$ cat config.mk
export PLATFORM = ihp-sg13g2
export DESIGN_NAME = fetch_pair_buffer_flat
export DESIGN_NICKNAME = d
export VERILOG_FILES = /design/src/rtl/fetch_pair_if.sv /design/src/rtl/fetch_pair_buffer.sv /design/src/flat_wrapper.sv
export SDC_FILE = /design/constraint.sdc
export NUM_CORES = 1
export LEC_CHECK = 0
export BUFFER_PORTS_ARGS = -buffer_cell sg13g2_buf_2
export CAP_MARGIN = 20
export CORE_ASPECT_RATIO = 1.5
export CORE_MARGIN = 20
export CORE_UTILIZATION = 50
export DETAILED_ROUTE_END_ITERATION = 6
export GPL_TIMING_DRIVEN = 0
export PLACE_DENSITY = 0.8
export SYNTH_ARGS = -nofsm -noshare
export SYNTH_HDL_FRONTEND = slang
export SYNTH_SLANG_ARGS = --single-unit
$ cat constraint.sdc
create_clock -name clk -period 1.15 [get_ports clk]
set_clock_uncertainty 0.1 [all_clocks]
set_input_delay 0.1725 -clock clk [delete_from_list [all_inputs] [get_ports clk]]
set_output_delay 0.1725 -clock clk [all_outputs]
set_load 0.1 [all_outputs]
$ cat src/rtl/fetch_pair_if.sv
// Fetch-side bundle between PC generator, instruction memory, fetch buffer and decode.
// The master modport is the fetch buffer; slave is the surrounding pipeline/memory.
interface fetch_pair_if;
   logic [31:0] pcF1_i;
   logic [31:0] pcF2_i;
   logic        pc_en_o;
   logic        flush_i;
   logic        imem_rd_o;
   logic [31:0] imem_addr1_o;
   logic [31:0] imem_addr2_o;
   logic [31:0] imem_data1_i;
   logic [31:0] imem_data2_i;
   logic        dec_valid_o;
   logic        dec_ready_i;
   logic [31:0] dec_pc1_o;
   logic [31:0] dec_pc2_o;
   logic [31:0] dec_inst1_o;
   logic [31:0] dec_inst2_o;

   modport master (
      input  pcF1_i, pcF2_i, flush_i, imem_data1_i, imem_data2_i, dec_ready_i,
      output pc_en_o, imem_rd_o, imem_addr1_o, imem_addr2_o,
      output dec_valid_o, dec_pc1_o, dec_pc2_o, dec_inst1_o, dec_inst2_o
   );

   modport slave (
      output pcF1_i, pcF2_i, flush_i, imem_data1_i, imem_data2_i, dec_ready_i,
      input  pc_en_o, imem_rd_o, imem_addr1_o, imem_addr2_o,
      input  dec_valid_o, dec_pc1_o, dec_pc2_o, dec_inst1_o, dec_inst2_o
   );
endinterface

$ cat src/rtl/fetch_pair_buffer.sv
// Dual-issue fetch buffer: paired imem reads, credit-gated PC advance, FIFO toward decode.
// Optional fetch stall counter enabled by defining FETCH_PERF_CNT_EN.
module fetch_pair_buffer #(
   parameter int DEPTH = 4
) (
   input  logic         clk,
   input  logic         rst_n,
   fetch_pair_if.master bus
`ifdef FETCH_PERF_CNT_EN
   ,
   output logic [31:0]  fetch_stall_cnt_o
`endif
);
   localparam int PTR_W = $clog2(DEPTH);
   localparam int CNT_W = PTR_W + 1;

   typedef struct packed {
      logic [31:0] pc1;
      logic [31:0] pc2;
      logic [31:0] inst1;
      logic [31:0] inst2;
   } entry_t;

   entry_t             fifoMem_q [DEPTH];
   entry_t             headEntry;
   logic [PTR_W-1:0]   wrPtr_q, wrPtr_d;
   logic [PTR_W-1:0]   rdPtr_q, rdPtr_d;
   logic [CNT_W-1:0]   count_q, count_d;
   logic [CNT_W-1:0]   occupancy;
   logic               reqV_q, reqV_d;
   logic [31:0]        reqPc1_q, reqPc1_d;
   logic [31:0]        reqPc2_q, reqPc2_d;
   logic               pcEn;
   logic               decValid;
   logic               wrEn;
   logic               popEn;

   // Credit counts the in-flight read too, so a slot is reserved before the PC advances.
   always_comb begin
      occupancy = count_q + CNT_W'(reqV_q);
      pcEn      = rst_n & (bus.flush_i | (occupancy < CNT_W'(DEPTH)));
      decValid  = rst_n & (count_q != '0) & ~bus.flush_i;
      wrEn      = reqV_q & ~bus.flush_i;
      popEn     = decValid & bus.dec_ready_i;
   end

   always_comb begin
      wrPtr_d  = wrPtr_q;
      rdPtr_d  = rdPtr_q;
      count_d  = count_q;
      reqV_d   = 1'b0;
      reqPc1_d = reqPc1_q;
      reqPc2_d = reqPc2_q;
      if (bus.flush_i) begin
         wrPtr_d = '0;
         rdPtr_d = '0;
         count_d = '0;
      end else begin
         reqV_d = pcEn;
         if (pcEn) begin
            reqPc1_d = bus.pcF1_i;
            reqPc2_d = bus.pcF2_i;
         end
         if (wrEn) begin
            wrPtr_d = wrPtr_q + PTR_W'(1);
         end
         if (popEn) begin
            rdPtr_d = rdPtr_q + PTR_W'(1);
         end
         case ({wrEn, popEn})
            2'b10:   count_d = count_q + CNT_W'(1);
            2'b01:   count_d = count_q - CNT_W'(1);
            default: count_d = count_q;
         endcase
      end
   end

   always_ff @(posedge clk) begin
      if (!rst_n) begin
         wrPtr_q  <= '0;
         rdPtr_q  <= '0;
         count_q  <= '0;
         reqV_q   <= 1'b0;
         reqPc1_q <= '0;
         reqPc2_q <= '0;
      end else begin
         wrPtr_q  <= wrPtr_d;
         rdPtr_q  <= rdPtr_d;
         count_q  <= count_d;
         reqV_q   <= reqV_d;
         reqPc1_q <= reqPc1_d;
         reqPc2_q <= reqPc2_d;
      end
   end

   // Storage needs no reset; count/pointers alone decide what is visible.
   always_ff @(posedge clk) begin
      if (rst_n && wrEn) begin
         assert (count_q != CNT_W'(DEPTH));
         fifoMem_q[wrPtr_q] <= {reqPc1_q, reqPc2_q, bus.imem_data1_i, bus.imem_data2_i};
      end
   end

   assign headEntry        = fifoMem_q[rdPtr_q];
   assign bus.pc_en_o      = pcEn;
   assign bus.imem_rd_o    = pcEn;
   assign bus.imem_addr1_o = rst_n ? bus.pcF1_i : '0;
   assign bus.imem_addr2_o = rst_n ? bus.pcF2_i : '0;
   assign bus.dec_valid_o  = decValid;
   assign bus.dec_pc1_o    = rst_n ? headEntry.pc1   : '0;
   assign bus.dec_pc2_o    = rst_n ? headEntry.pc2   : '0;
   assign bus.dec_inst1_o  = rst_n ? headEntry.inst1 : '0;
   assign bus.dec_inst2_o  = rst_n ? headEntry.inst2 : '0;

`ifdef FETCH_PERF_CNT_EN
   logic [31:0] stallCnt_q, stallCnt_d;

   always_comb begin
      stallCnt_d = stallCnt_q;
      if (!pcEn && (stallCnt_q != 32'hFFFF_FFFF)) begin
         stallCnt_d = stallCnt_q + 32'd1;
      end
   end

   always_ff @(posedge clk) begin
      if (!rst_n) begin
         stallCnt_q <= '0;
      end else begin
         stallCnt_q <= stallCnt_d;
      end
   end

   assign fetch_stall_cnt_o = stallCnt_q;
`endif
endmodule

$ cat src/flat_wrapper.sv
// flat-port wrapper written by rule: the top's interface ports become plain ports
module fetch_pair_buffer_flat 
#(
   parameter int DEPTH = 4
)
  (clk, rst_n, bus_pcF1_i, bus_pcF2_i, bus_flush_i, bus_imem_data1_i, bus_imem_data2_i, bus_dec_ready_i, bus_pc_en_o, bus_imem_rd_o, bus_imem_addr1_o, bus_imem_addr2_o, bus_dec_valid_o, bus_dec_pc1_o, bus_dec_pc2_o, bus_dec_inst1_o, bus_dec_inst2_o);
  fetch_pair_if bus_i ();
  input  logic clk;
  input  logic rst_n;
  input wire logic [$bits(bus_i.pcF1_i)-1:0] bus_pcF1_i;
  input wire logic [$bits(bus_i.pcF2_i)-1:0] bus_pcF2_i;
  input wire logic [$bits(bus_i.flush_i)-1:0] bus_flush_i;
  input wire logic [$bits(bus_i.imem_data1_i)-1:0] bus_imem_data1_i;
  input wire logic [$bits(bus_i.imem_data2_i)-1:0] bus_imem_data2_i;
  input wire logic [$bits(bus_i.dec_ready_i)-1:0] bus_dec_ready_i;
  output wire logic [$bits(bus_i.pc_en_o)-1:0] bus_pc_en_o;
  output wire logic [$bits(bus_i.imem_rd_o)-1:0] bus_imem_rd_o;
  output wire logic [$bits(bus_i.imem_addr1_o)-1:0] bus_imem_addr1_o;
  output wire logic [$bits(bus_i.imem_addr2_o)-1:0] bus_imem_addr2_o;
  output wire logic [$bits(bus_i.dec_valid_o)-1:0] bus_dec_valid_o;
  output wire logic [$bits(bus_i.dec_pc1_o)-1:0] bus_dec_pc1_o;
  output wire logic [$bits(bus_i.dec_pc2_o)-1:0] bus_dec_pc2_o;
  output wire logic [$bits(bus_i.dec_inst1_o)-1:0] bus_dec_inst1_o;
  output wire logic [$bits(bus_i.dec_inst2_o)-1:0] bus_dec_inst2_o;
  assign bus_i.pcF1_i = bus_pcF1_i;
  assign bus_i.pcF2_i = bus_pcF2_i;
  assign bus_i.flush_i = bus_flush_i;
  assign bus_i.imem_data1_i = bus_imem_data1_i;
  assign bus_i.imem_data2_i = bus_imem_data2_i;
  assign bus_i.dec_ready_i = bus_dec_ready_i;
  assign bus_pc_en_o = bus_i.pc_en_o;
  assign bus_imem_rd_o = bus_i.imem_rd_o;
  assign bus_imem_addr1_o = bus_i.imem_addr1_o;
  assign bus_imem_addr2_o = bus_i.imem_addr2_o;
  assign bus_dec_valid_o = bus_i.dec_valid_o;
  assign bus_dec_pc1_o = bus_i.dec_pc1_o;
  assign bus_dec_pc2_o = bus_i.dec_pc2_o;
  assign bus_dec_inst1_o = bus_i.dec_inst1_o;
  assign bus_dec_inst2_o = bus_i.dec_inst2_o;
  fetch_pair_buffer #(.DEPTH(DEPTH)) u_core (.clk(clk), .rst_n(rst_n), .bus(bus_i));
endmodule
==> reports/qor.txt, run 1 <==
status = finished with violations
failing checks = max-fanout violations, negative setup slack
Max Slew Vio Count = 0
Post-DP Area = 58,300 um2
drt drc = 0
maximum capacitance violations = 0
Tap Count = 0
Final Setup Violations = 748
top cells by area, synth = dfrbpq_1, mux2_1, mux4_1
WHS = 0.116 ns
Avg Synthesized Cell Area = 27.8 um2
Tightest Hold Check Type = input port to register
post-synthesis cell count = 1,794
fin area = 74,100 um2
Fin Setup TNS = -168.36 ns
Die W = 298 um
post-layout util = 75.3%
RSZ-0062 raised after global routing = true
gp weighted congestion = 0.560
WP data required = 0.88 ns
pre-CTS WS = -1.25 ns
row count = 101
top-count cell post-synth = dfrbpq_1
Crit Path Class = register to primary output
Nets = 3,238
first-pass GRT wire length = 172 mm
ys flop type = dfrbpq_1
H-tree depth = 4
worst skew pair latency = 0.34 ns
P per Cell Area = 776 nW/um2
Tmin final = 1.70 ns
Post-synth top cells = dfrbpq_1, mux2_1, and2_1
Initial Utilization = 50.7%
I/O Pins = 327
critical path cell sequence = buf_8 > buf_1 > buf_8 > buf_8 > buf_16 > mux4_1 > and2_2 > buf_16
Max VDD drop = 15.8 mV
Die Footprint = 127,000 um2
root buffer cell = buf_16
synth unique cells = 28
initial antenna violation count = 1
CTS sink cnt = 586
DP HPWL = 78.4 mm
mapped cell area = 49,900 um2
1st-iter DRT viols = 1,365
max-fanout violation count = 1
Worst path max stage delay = 0.25 ns
wire length per cell = 42.1 um
Setup crit end kind = primary output
die extent in y = 427 um
Clock Tree Buf Depth = 3
Total Routing Usage GR = 12.0%
Core Region = 98,400 um2
layout cell share with drive strength beyond 1 = 27.9%
largest net degree at the start of global routing = 17
Area Growth Syn to Fin = 48.5%
Hold Vio Cnt, Final = 0
PortBufs = 324
max_slew headroom = 85.5%
DR pass1 iterations = 5
cell mode on critical path = buf_8
Tcrit/Tclk final = 148%
Slew @ Worst Pin = 0.364 ns
Synth top area share = 57.5%
Via density = 6.30
#FFs+latches synth = 586
yosys warns = 1
Startpoint Class = register
vias = 19,612
Slowest cell on crit path = mux4_1
Leak = 2500 nW
antenna fix cells = 0
sequential fraction of the synthesis area = 57.5%
clock transition at the registers of the reported paths = 0.02 ns
ANT nets after route = 0
leading area contributor after synthesis = dfrbpq_1
fmax = 0.587 GHz
CTS buffer count = 91
Final WS setup = -0.552 ns
Max Fanout on Critical Path = 8
vias in the first global route = 19,741
GRT overflow = 0
Arrival @ worst endpoint = 1.43 ns
final wirelength = 131 mm
CTS tree = done
-- sequential cells by signal, indices dropped and copies added, names as in the netlist, named ones only --
| name | flops |
|---|---|
| u_core.count_q | 3 |
| u_core.fifoMem_q | 512 |
| u_core.rdPtr_q | 2 |
| u_core.reqPc1_q | 32 |
| u_core.reqPc2_q | 32 |
| u_core.reqV_q | 1 |
| u_core.wrPtr_q | 2 |
-- cell families after synthesis --
logic type	count (synthesis)	share of synthesized area, %
other	1	0.0145
multiplexers	706	30.8
flip-flops	586	57.5
XOR/XNOR	6	0.175
AO/OA/AOI/OAI	6	0.120
AND/OR/NAND/NOR	284	5.19
buffers and inverters	205	6.18
-- per-layer routing --
layer	up-vias	wire length, um	GRT usage, %
Metal3	725	48700	16.3
Metal5	-	29	0
Metal4	14	6490	0.330
Metal2	9823	75600	33.1
Metal1	9050	-	-
-- final timing paths --
kind,slack [ns],depth (start not counted),startpoint,endpoint
max,-0.55,8,register,bus_dec_inst2_o[23]
min,0.12,4,bus_dec_ready_i,u_core.count_q[1]$_SDFFE_PP0P_
max reg2reg,-0.42,9,u_core.reqV_q$_SDFF_PP0_,u_core.fifoMem_q[3][94]$_DFFE_PP_
min reg2reg,0.21,1,u_core.fifoMem_q[1][60]$_DFFE_PP_,u_core.fifoMem_q[1][60]$_DFFE_PP_
-- power breakdown --
group / total [W] / internal [W] / switching (W)
Clock: 0.0189 / 0.0124 / 0.00649
Combinational: 0.00856 / 0.00420 / 0.00437
Sequential: 0.0301 / 0.0295 / 0.000580
-- worst max-delay path: cells and delay by family, from the launching register on --
| kind | cells | cell delay, ns |
|---|---|---|
| buffers and inverters | 6 | 0.53 |
| muxes | 1 | 0.25 |
| DFF | 1 | 0.19 |
| and+or+nand+nor | 1 | 0.13 |
-- per-stage QoR --
stage | total power (W) | cells
2_1_floorplan | 0.0349 | 2379
3_3_place_gp | 0.0361 | 2703
5_1_grt | 0.0586 | 3111
6_report | 0.0575 | 3111
4_1_cts | 0.0567 | 3072
3_5_place_dp | 0.0363 | 2814
-- layout by cell type (no fill, tap or decap), types with 2 or more instances in the layout --
cell,instances
buf_1,139
mux4_1,128
nor3_2,2
nand2_2,2
a21oi_1,3
o21ai_1,2
tiehi,586
buf_4,7
nor2_1,8
dfrbpq_2,5
dlygate4sd3_1,129
nand2b_1,2
buf_2,163
mux2_1,578
buf_16,291
nand3_1,3
dfrbpq_1,581
and2_1,67
inv_1,4
buf_8,202
nor2_2,3
nor3_1,2
xnor2_1,5
and2_2,190
inv_2,2
-- what timing repair did --
item,in CTS,in global routing
pin swaps,30,12
hold buffers,129,0
endpoints found under the hold margin,321,0
setup endpoints to repair,744,755
gates resized for setup,766,151
setup buffers,36,39
-- final cells by class --
cell class,instances,area [um2]
Sequential cell,586,28700
Fill cell,3099,24300
Multi-Input combinational cell,1002,18500
Timing Repair Buffer,640,14000
Clock buffer,98,4450
Buffer,193,4260
Tie cell,586,4250
Inverter,6,36.3
Power figures use the tool's default switching activity.
==> run 2: changes to the inputs <==
--- a/config.mk
+++ b/config.mk
@@ -12,7 +12,7 @@
 export CORE_UTILIZATION = 50
 export DETAILED_ROUTE_END_ITERATION = 6
 export GPL_TIMING_DRIVEN = 0
-export PLACE_DENSITY = 0.8
+export PLACE_DENSITY = 0.77
 export SYNTH_ARGS = -nofsm -noshare
 export SYNTH_HDL_FRONTEND = slang
 export SYNTH_SLANG_ARGS = --single-unit
==> constraint.sdc (replaced) <==
create_clock -name clk -period 2.19 [get_ports clk]
set_clock_uncertainty 0.1 [all_clocks]
set_input_delay 0.3285 -clock clk [delete_from_list [all_inputs] [get_ports clk]]
set_output_delay 0.3285 -clock clk [all_outputs]
set_load 0.1 [all_outputs]
==> run 2 against run 1 <==
Net effect: clock-buffer cell count unchanged; core utilization down 11 points; cell count down 5.0%; global-route usage down 1.8 points; the run ends with max-fanout violations unresolved.
==> reports/qor.txt, run 2 (synthesized netlist as in run 1, its figures left out) <==
vias = 16,636 (-15%)
status = finished with violations
DR pass1 iterations = 4 (-1)
worst skew pair latency = 0.33 ns (about the same)
Final Setup Violations = 0 (-100%)
RR Endpoint = u_core.reqPc2_q[2]$_SDFFE_PN0P_
Leak = 2700 nW (+8.0%)
WHS = 0.101 ns (-0.0148 ns)
Total Routing Usage GR = 10.2% (-1.8 points)
I/O Pins = 327 (unchanged)
Die Footprint = 127,000 um2 (unchanged)
failing checks = max-fanout violations
die extent in y = 427 um (unchanged)
Clock Tree Buf Depth = 3 (unchanged)
max reg flops = 512 (unchanged)
Crit Path Class = input port to primary output
Worst Hold Path Cells = 2 (-2)
Max Fanout on Critical Path = 8 (unchanged)
CTS tree = done
first-pass GRT wire length = 148 mm (-14%)
reg2reg path depth = 9 (unchanged)
area of the multi-input gates = 18,100 um2 (-1.9%)
clock transition at the registers of the reported paths = 0.02 ns (about the same)
row count = 101 (unchanged)
max-fanout violation count = 2 (+1)
Fin Setup TNS = 0 ns (+168.36 ns)
Startpoint Class = input port
commonest non-fill, non-tap cells in the layout = dfrbpq_1, tiehi, mux2_1
most flop-heavy register = u_core.fifoMem_q
Post-DP Area = 57,900 um2 (-0.70%)
DRT Metal2 WL = 57.1 mm (-24%)
P per Cell Area = 451 nW/um2 (-42%)
Nets = 3,082 (-4.8%)
worst setup path start = rst_n
Max VDD drop = 9.08 mV (-43%)
max_slew headroom = 81.3% (-4.1 points)
r2r startpoint = u_core.count_q[1]$_SDFFE_PP0P_
final wirelength = 102 mm (-22%)
Metal3 Track Usage GR = 15.7% (-0.56 points)
Tap Count = 0 (unchanged)
DP HPWL = 77.1 mm (-1.8%)
initial antenna violation count = 0 (-1)
Arrival @ worst endpoint = 1.66 ns (+0.23 ns)
Core Region = 98,400 um2 (unchanged)
Hold Vio Cnt, Final = 0 (unchanged)
wire length per cell = 34.4 um (-18%)
Top Registers = u_core.fifoMem_q (512), u_core.reqPc1_q (32), u_core.reqPc2_q (32)
Hold Path Origin = bus_pcF2_i[19]
GRT overflow = 0 (unchanged)
Tot Pwr = 0.0288 W (-50%)
Initial Utilization = 50.7% (unchanged)
Setup crit end kind = primary output
Metal4 Use GR = 0.0400% (-0.29 points)
1st-iter DRT viols = 752 (-45%)
Hold Crit Endpoint = u_core.reqPc2_q[19]$_SDFFE_PN0P_
WP data required = 1.76 ns (+0.88 ns)
CTS buffer count = 91 (unchanged)
H-tree depth = 4 (unchanged)
reg2reg setup slack = 0.16 ns (+0.58 ns)
Slew @ Worst Pin = 0.468 ns (+0.104 ns)
fin area = 63,800 um2 (-14%)
final non-filler cell total = 2,956 (-5.0%)
GR Util Metal2 = 26.1% (-6.9 points)
Metal3 routed WL = 43.3 mm (-11%)
root buffer cell = buf_16
largest net degree at the start of global routing = 17 (unchanged)
gp weighted congestion = 0.564 (+0.77%)
Die W = 298 um (unchanged)
ANT nets after route = 0 (unchanged)
Via density = 5.63 (-11%)
global route hottest layer = Metal2
Fill cells = 4,345 (+40%)
Max Slew Vio Count = 0 (unchanged)
Placed Cells = 2,816 (+0.071%)
vias in the first global route = 18,328 (-7.2%)
drt drc = 0 (unchanged)
Tmin final = 2.09 ns
Reg area = 28,700 um2 (about the same)
maximum capacitance violations = 0 (unchanged)
fmax = 0.478 GHz
Area Growth Syn to Fin = 27.8%
Tightest Hold Check Type = input port to register
layout cell share with drive strength beyond 1 = 19.1% (-8.8 points)
Metal4 WL = 1.15 mm (-82%)
Tcrit/Tclk final = 95.4%
CTS sink cnt = 586 (unchanged)
PortBufs = 324 (unchanged)
run 2: worst max path at each step:
stage | to | slack (ns) | cells past startpoint
after global placement | bus_dec_inst2_o[0] | 0.02 | 6
after detailed placement | bus_dec_inst2_o[0] | -0.61 | 9
after floorplan | bus_pc_en_o | 0.38 | 6
after CTS | bus_dec_pc2_o[1] | 0.0004 | 7
after global routing | bus_dec_pc1_o[20] | -0.005 | 8
final | bus_imem_addr1_o[29] | 0.10 | 9
run 2: metal layers:
layer / vias up / share of wire (%)
Metal1: 8717 / -
Metal2: 7756 / 56
Metal3: 163 / 43
Metal4: 0 / 1.1
Metal5: - / 0
run 2: final cells by class:
class	count	area share (%)
Antenna cell	1	0.00854
Buffer	199	4.85
Clock buffer	98	6.97
Inverter	6	0.0512
Multi-Input combinational cell	1002	28.4
Sequential cell	586	45.0
Tie cell	586	6.67
Timing Repair Buffer	478	8.05
run 2: power by group:
| part | internal, W | switching, W |
|---|---|---|
| combinational | 0.00131 | 0.00197 |
| sequential | 0.0155 | 0.000243 |
| clock | 0.00649 | 0.00323 |
| total | 0.0233 | 0.00545 |
run 2: what timing repair did:
item                                    in CTS  in global routing
hold buffers                                 0                 40
setup buffers                                0                  0
gates resized for setup                    103                 54
endpoints found under the setup margin     171                127
endpoints found under the hold margin        0                 89
run 2: critical path, cell delays in order:
cell    delay (ns)
buf_8         0.07
buf_2         0.10
buf_2         0.13
buf_2         0.19
buf_8         0.16
buf_1         0.11
buf_1         0.21
and2_1        0.14
buf_2         0.22
run 2: metrics by stage:
step / worst slack [ns] / utilization, %
final: 0.100 / 64.8
after global routing: -0.00474 / 64.8
after CTS: 0.000384 / 63.8
after detailed placement: -0.607 / 58.8
after global placement: 0.0198 / 58.0
after floorplan: 0.377 / -
